**config.mk**
```make
export PLATFORM = asap7
export DESIGN_NAME = cpu_control_unit
export DESIGN_NICKNAME = d
export VERILOG_FILES = /design/src/rtl/cpu_control_unit.sv
export SDC_FILE = /design/constraint.sdc
export NUM_CORES = 1
export LEC_CHECK = 0
export BUFFER_PORTS_ARGS = -buffer_cell BUFx2_ASAP7_75t_R
export CAP_MARGIN = 20
export CELL_PAD_IN_SITES_DETAIL_PLACEMENT = 1
export CELL_PAD_IN_SITES_GLOBAL_PLACEMENT = 2
export CORE_UTILIZATION = 40
export CORNER = TC
export CTS_CLUSTER_DIAMETER = 20
export DETAILED_ROUTE_END_ITERATION = 6
export HOLD_SLACK_MARGIN = 3.0
export PLACE_DENSITY = 0.88
export SKIP_LAST_GASP = 1
export SLEW_MARGIN = 20
export SYNTH_ARGS = -nofsm -noshare
export SYNTH_HDL_FRONTEND = slang
export SYNTH_SLANG_ARGS = --single-unit
```
**constraint.sdc**
```tcl
# times in ps, capacitances in fF
create_clock -name clk -period 430 [get_ports clk]
set_input_delay 64.5 -clock clk [delete_from_list [all_inputs] [get_ports clk]]
set_output_delay 64.5 -clock clk [all_outputs]
set_load 2 [all_outputs]
```
**src/rtl/cpu_control_unit.sv**
```systemverilog
// cpu_control_unit: multi-cycle fetch/decode/execute/writeback sequencer for
// the 8-bit ALU. It owns the PC, a 4x8 register file, the Z/C/V flags, jumps,
// HALT and the sticky fetch-timeout fault.
// Optional build macro CPU_SINGLE_STEP_EN adds a 'step' input and a STEP_WAIT
// state that gates each new instruction fetch.
module cpu_control_unit #(
  parameter int unsigned PC_W          = 8,
  parameter int unsigned RESET_PC      = 0,
  parameter int unsigned FETCH_TIMEOUT = 16
) (
  input  logic            clk,
  input  logic            rst,
`ifdef CPU_SINGLE_STEP_EN
  input  logic            step,
`endif
  output logic            imem_req,
  output logic [PC_W-1:0] imem_addr,
  input  logic [15:0]     imem_rdata,
  input  logic            imem_valid,
  output logic [7:0]      alu_a,
  output logic [7:0]      alu_b,
  output logic [3:0]      alu_opcode,
  input  logic [7:0]      alu_result,
  input  logic            alu_carry,
  input  logic            alu_overflow,
  output logic [PC_W-1:0] pc,
  output logic            flag_z,
  output logic            flag_c,
  output logic            flag_v,
  output logic            halted,
  output logic            fault,
  input  logic [1:0]      dbg_sel,
  output logic [7:0]      dbg_data
);

  typedef enum logic [2:0] {
    S_FETCH,
    S_DECODE,
    S_EXECUTE,
    S_WRITEBACK,
    S_HALT,
    S_STEP_WAIT
  } state_t;

  localparam logic [3:0] OP_ADD  = 4'h0;
  localparam logic [3:0] OP_SUB  = 4'h1;
  localparam logic [3:0] OP_LDI  = 4'h8;
  localparam logic [3:0] OP_JMP  = 4'h9;
  localparam logic [3:0] OP_JZ   = 4'hA;
  localparam logic [3:0] OP_HALT = 4'hF;

  localparam logic [PC_W-1:0] RESET_PC_V   = RESET_PC[PC_W-1:0];
  localparam logic [7:0]      TIMEOUT_LAST = 8'(FETCH_TIMEOUT - 1);

  // Where an instruction goes once it has finished with the PC.
`ifdef CPU_SINGLE_STEP_EN
  localparam state_t RET_STATE = S_STEP_WAIT;
`else
  localparam state_t RET_STATE = S_FETCH;
`endif

  state_t          state;
  logic [15:0]     ir;
  logic [7:0]      regs [4];
  logic [7:0]      res_q;
  logic            carry_q;
  logic            ovf_q;
  logic [7:0]      tmo_cnt;

  logic [3:0]      op;
  logic [1:0]      rd;
  logic [1:0]      rs;
  logic [7:0]      imm;
  logic [PC_W-1:0] pc_inc;

  assign op     = ir[15:12];
  assign rd     = ir[11:10];
  assign rs     = ir[9:8];
  assign imm    = ir[7:0];
  assign pc_inc = pc + PC_W'(1);

  // Request is a pure function of state, but stays low while reset is held.
  assign imem_req  = (state == S_FETCH) && !rst;
  assign imem_addr = pc;
  assign dbg_data  = regs[dbg_sel];

  // Sequencer: state, PC, register file, ALU operands, flags and fault.
  always_ff @(posedge clk) begin
    if (rst) begin
      state      <= S_FETCH;
      pc         <= RESET_PC_V;
      ir         <= '0;
      alu_a      <= '0;
      alu_b      <= '0;
      alu_opcode <= '0;
      res_q      <= '0;
      carry_q    <= 1'b0;
      ovf_q      <= 1'b0;
      tmo_cnt    <= '0;
      flag_z     <= 1'b0;
      flag_c     <= 1'b0;
      flag_v     <= 1'b0;
      halted     <= 1'b0;
      fault      <= 1'b0;
      // NOTE: the register file is only four flops and architecturally
      // defined as zero after reset, so it is cleared here rather than
      // being mapped to an unreset RAM.
      for (int i = 0; i < 4; i++) regs[i] <= '0;
    end else begin
      // NOTE: every state update uses <= so all reads in this block see the
      // values from before the edge, regardless of statement order.
      unique case (state)
        S_FETCH: begin
          if (imem_valid) begin
            ir      <= imem_rdata;
            tmo_cnt <= '0;
            state   <= S_DECODE;
          end else if (tmo_cnt == TIMEOUT_LAST) begin
            fault  <= 1'b1;
            halted <= 1'b1;
            state  <= S_HALT;
          end else begin
            tmo_cnt <= tmo_cnt + 8'd1;
          end
        end

        S_DECODE: begin
          if (op <= OP_LDI) begin
            alu_a      <= regs[rd];
            alu_b      <= (op == OP_LDI) ? imm : regs[rs];
            alu_opcode <= op;
            state      <= S_EXECUTE;
          end else if (op == OP_JMP) begin
            pc    <= PC_W'(imm);
            state <= RET_STATE;
          end else if (op == OP_JZ) begin
            pc    <= flag_z ? PC_W'(imm) : pc_inc;
            state <= RET_STATE;
          end else if (op == OP_HALT) begin
            halted <= 1'b1;
            state  <= S_HALT;
          end else begin
            pc    <= pc_inc;
            state <= RET_STATE;
          end
        end

        S_EXECUTE: begin
          res_q   <= alu_result;
          carry_q <= alu_carry;
          ovf_q   <= alu_overflow;
          state   <= S_WRITEBACK;
        end

        S_WRITEBACK: begin
          regs[rd] <= res_q;
          flag_z   <= (res_q == 8'h00);
          if (op == OP_ADD || op == OP_SUB) begin
            flag_c <= carry_q;
            flag_v <= ovf_q;
          end else begin
            flag_c <= 1'b0;
            flag_v <= 1'b0;
          end
          pc    <= pc_inc;
          state <= RET_STATE;
        end

        S_STEP_WAIT: begin
`ifdef CPU_SINGLE_STEP_EN
          if (step) state <= S_FETCH;
`else
          state <= S_FETCH;
`endif
        end

        S_HALT: begin
          state <= S_HALT;
        end

        default: state <= S_FETCH;
      endcase
    end
  end

endmodule

```
==> run metrics <==
outcome completed; GP Congestion 0.5611; static leakage 79.27 nW; clk sinks 104; crit path max fanout 9; vias per cell 7.230; power density cells 6881 nW/µm²; maximum VDD drop 1.845 mV; total number of H-tree levels 3; commonest non-fill, non-tap cell in the layout DFFHQNx1; share of layout cells above drive strength 1 30.10%; CTS Root Cell BUFx4; r2r worst-path depth 6; Clock Latency Late Sink 68 ps; Clock Power Share 26.4%; reg2reg end imem_addr[2]; Final #Nets 709; setup slack, reg-to-reg 113 ps; min Tclk post-route 328.7 ps; Antenna Nets Post-Route 0; RSZ-0062 raised after global routing no; post-synthesis cell area 78.66 µm²; register area 30.33 µm²; final instance area 85.02 µm²; antenna cell count 0; area delta synth->final 8.082%; largest net degree at the start of global routing 39; Die Wd 16.02 µm; Setup crit end kind output port; Worst R2R Start state[1]; Worst EP required 366 ps; Cell Area, Placed 83.46 µm²; Util after Layout 44.14%; hold endpoint res_q[7]; hpwl dp 1.332 mm; Slew @ Worst Pin 182.4 ps; post-synthesis sequential area ratio 38.55%; mean area per synthesized cell 0.1233 µm²; sequential share of power 55.5%; Overflow after GRT 0; Post-CTS Setup Inserts 0; final non-filler cell total 783; Post-route DRC 0; CP arrival 264 ps; fill count 1275; Final Max Tran Viols 0; die area 256.7 µm²; HP Start alu_result[7]; CTS tree built; Post-Syn Nets 669; most frequent cells in the layout 104 x DFFHQNx1, 81 x AO21x1, 80 x BUFx2; Reg clk slew, reported paths 31 ps; Top Ports 81; TritonCTS Buffers 9; per-cell routed wire length 2.268 µm; # port buffers 80; DR iter-0 viols 169; clock buffer depth 2; critical path class reg2out; Max Cap Viol 0; first-pass GRT wire length 2.847 mm; area of the multi-input gates 40.84 µm²; drt pass-1 iters 4; Global Route Usage Sum 8.517%; cell count after synthesis 638; Startpoint Class flop; cts hold-fix bufs 0; core region area 192.6 µm²; starting density of the core 40.84%; Final Skew 5.013 ps; Sw Share 29.85%; die height 16.02 µm; setup TNS 0 ps; post-CTS sizing 0; Psw 0.0001746 W; dpl cells 769; hold slack 23.49 ps; Fin. Hold Viols 0; DR vias 5661; synthesis warning total 1; Comb pwr share 18.1%; Yosys cell types 27; synthesis-stage register bit count 104; Max-slew headroom 43.01%; fmax 3.042 GHz; hold path cells 2; Setup Viol. Count Final 0; min-delay worst type in2reg; final wirelength 1.776 mm; vias in the first global route 5538; row count 51; Tcrit/Tclk final 76.44%; Cell Int Power 0.0004103 W
per-layer routing:
layer  global-route usage [%]  wire, µm  up-vias
M4                      1.784       102       61
M2                      20.61       764     3113
M6                          0         0        0
M7                          0         0        -
M3                      16.63       857      237
M1                          -         -     2250
M5                      2.354        51        0
critical path, cell delays in order, from the launching register on:
cell	delay (ps)
DFFHQNx1	78
AND3x1	63
AND2x2	33
BUFx2	21
metrics by stage:
stage | total power, W | worst slack, ps
2_1_floorplan | 0.0004269 | 159.5
3_3_place_gp | 0.0004419 | 130.5
3_5_place_dp | 0.0004435 | 122.9
4_1_cts | 0.0005874 | 100.6
5_1_grt | 0.0006027 | 88.91
6_report | 0.0005850 | 101.3
power by group through the flow:
stage          Sequential, W  Clock, W  Combinational [W]
5_1_grt             0.000326  0.000165           0.000112
2_1_floorplan       0.000330         0          0.0000964
3_3_place_gp        0.000337         0           0.000105
4_1_cts             0.000325  0.000156           0.000106
3_5_place_dp        0.000338         0           0.000106
6_report            0.000325  0.000154           0.000106
Yosys cell counts:
library cell	number	area share, %
NOR2x1	38	4.2
OA211x2	74	11
AOI211x1	3	0.67
INVx2	2	0.15
XOR2x2	2	0.41
AO21x2	1	0.13
OAI22x1	10	1.9
OR3x1	38	4.2
AO21x1	81	9.0
AND2x2	12	1.3
OAI21x1	32	4.7
BUFx2	51	4.7
OR2x2	8	0.89
AND2x4	1	0.19
OR4x1	7	0.91
OA21x2	2	0.26
AO32x1	2	0.30
INVx1	63	3.5
AO211x2	1	0.30
AOI21x1	9	1.3
BUFx6f	5	0.93
XNOR2x2	1	0.20
DFFHQNx1	104	39
AND3x1	11	1.2
NAND2x1	74	8.2
AND4x1	4	0.52
BUFx3	2	0.22
how the worst max path moves through the flow:
stage,cells past startpoint,slack [ps],to,start
floorplan,6,160,imem_addr[7],imem_addr[0]
global placement,6,130,imem_addr[7],state[1]
detailed placement,6,123,imem_addr[7],state[1]
CTS,3,101,imem_req,state[1]
global route,3,89,imem_req,state[1]
finish,3,101,imem_req,state[1]
flip-flops by register name, indices dropped and copies added (netlist names), named ones only:
signal,flops
tmo_cnt,8
alu_b,8
imem_addr,8
ovf_q,1
flag_z,1
halted,1
flag_v,1
alu_a,8
res_q,8
alu_opcode,4
fault,1
regs,32
ir,16
flag_c,1
state,3
carry_q,1
kinds of logic (layout without fill, tap and decap cells):
family                    count (synthesis)  in the layout  share of synthesized area, %
and+or+nand+nor                         193            193                         21.74
xor gates and xnor gates                  3              3                        0.6117
AOI/OAI and AO/OA                       215            215                         29.56
buffers and inverters                   123            166                         9.527
DFF                                     104            104                         38.55
area by class of cell:
class,instances,area share (%)
Clock buffer,11,1.458
Clock inverter,3,0.3773
Inverter,65,3.378
Multi-Input combinational cell,411,48.04
Sequential cell,104,35.67
Tap cell,102,3.499
Timing Repair Buffer,87,7.580
(Power assumes the default switching activity.)
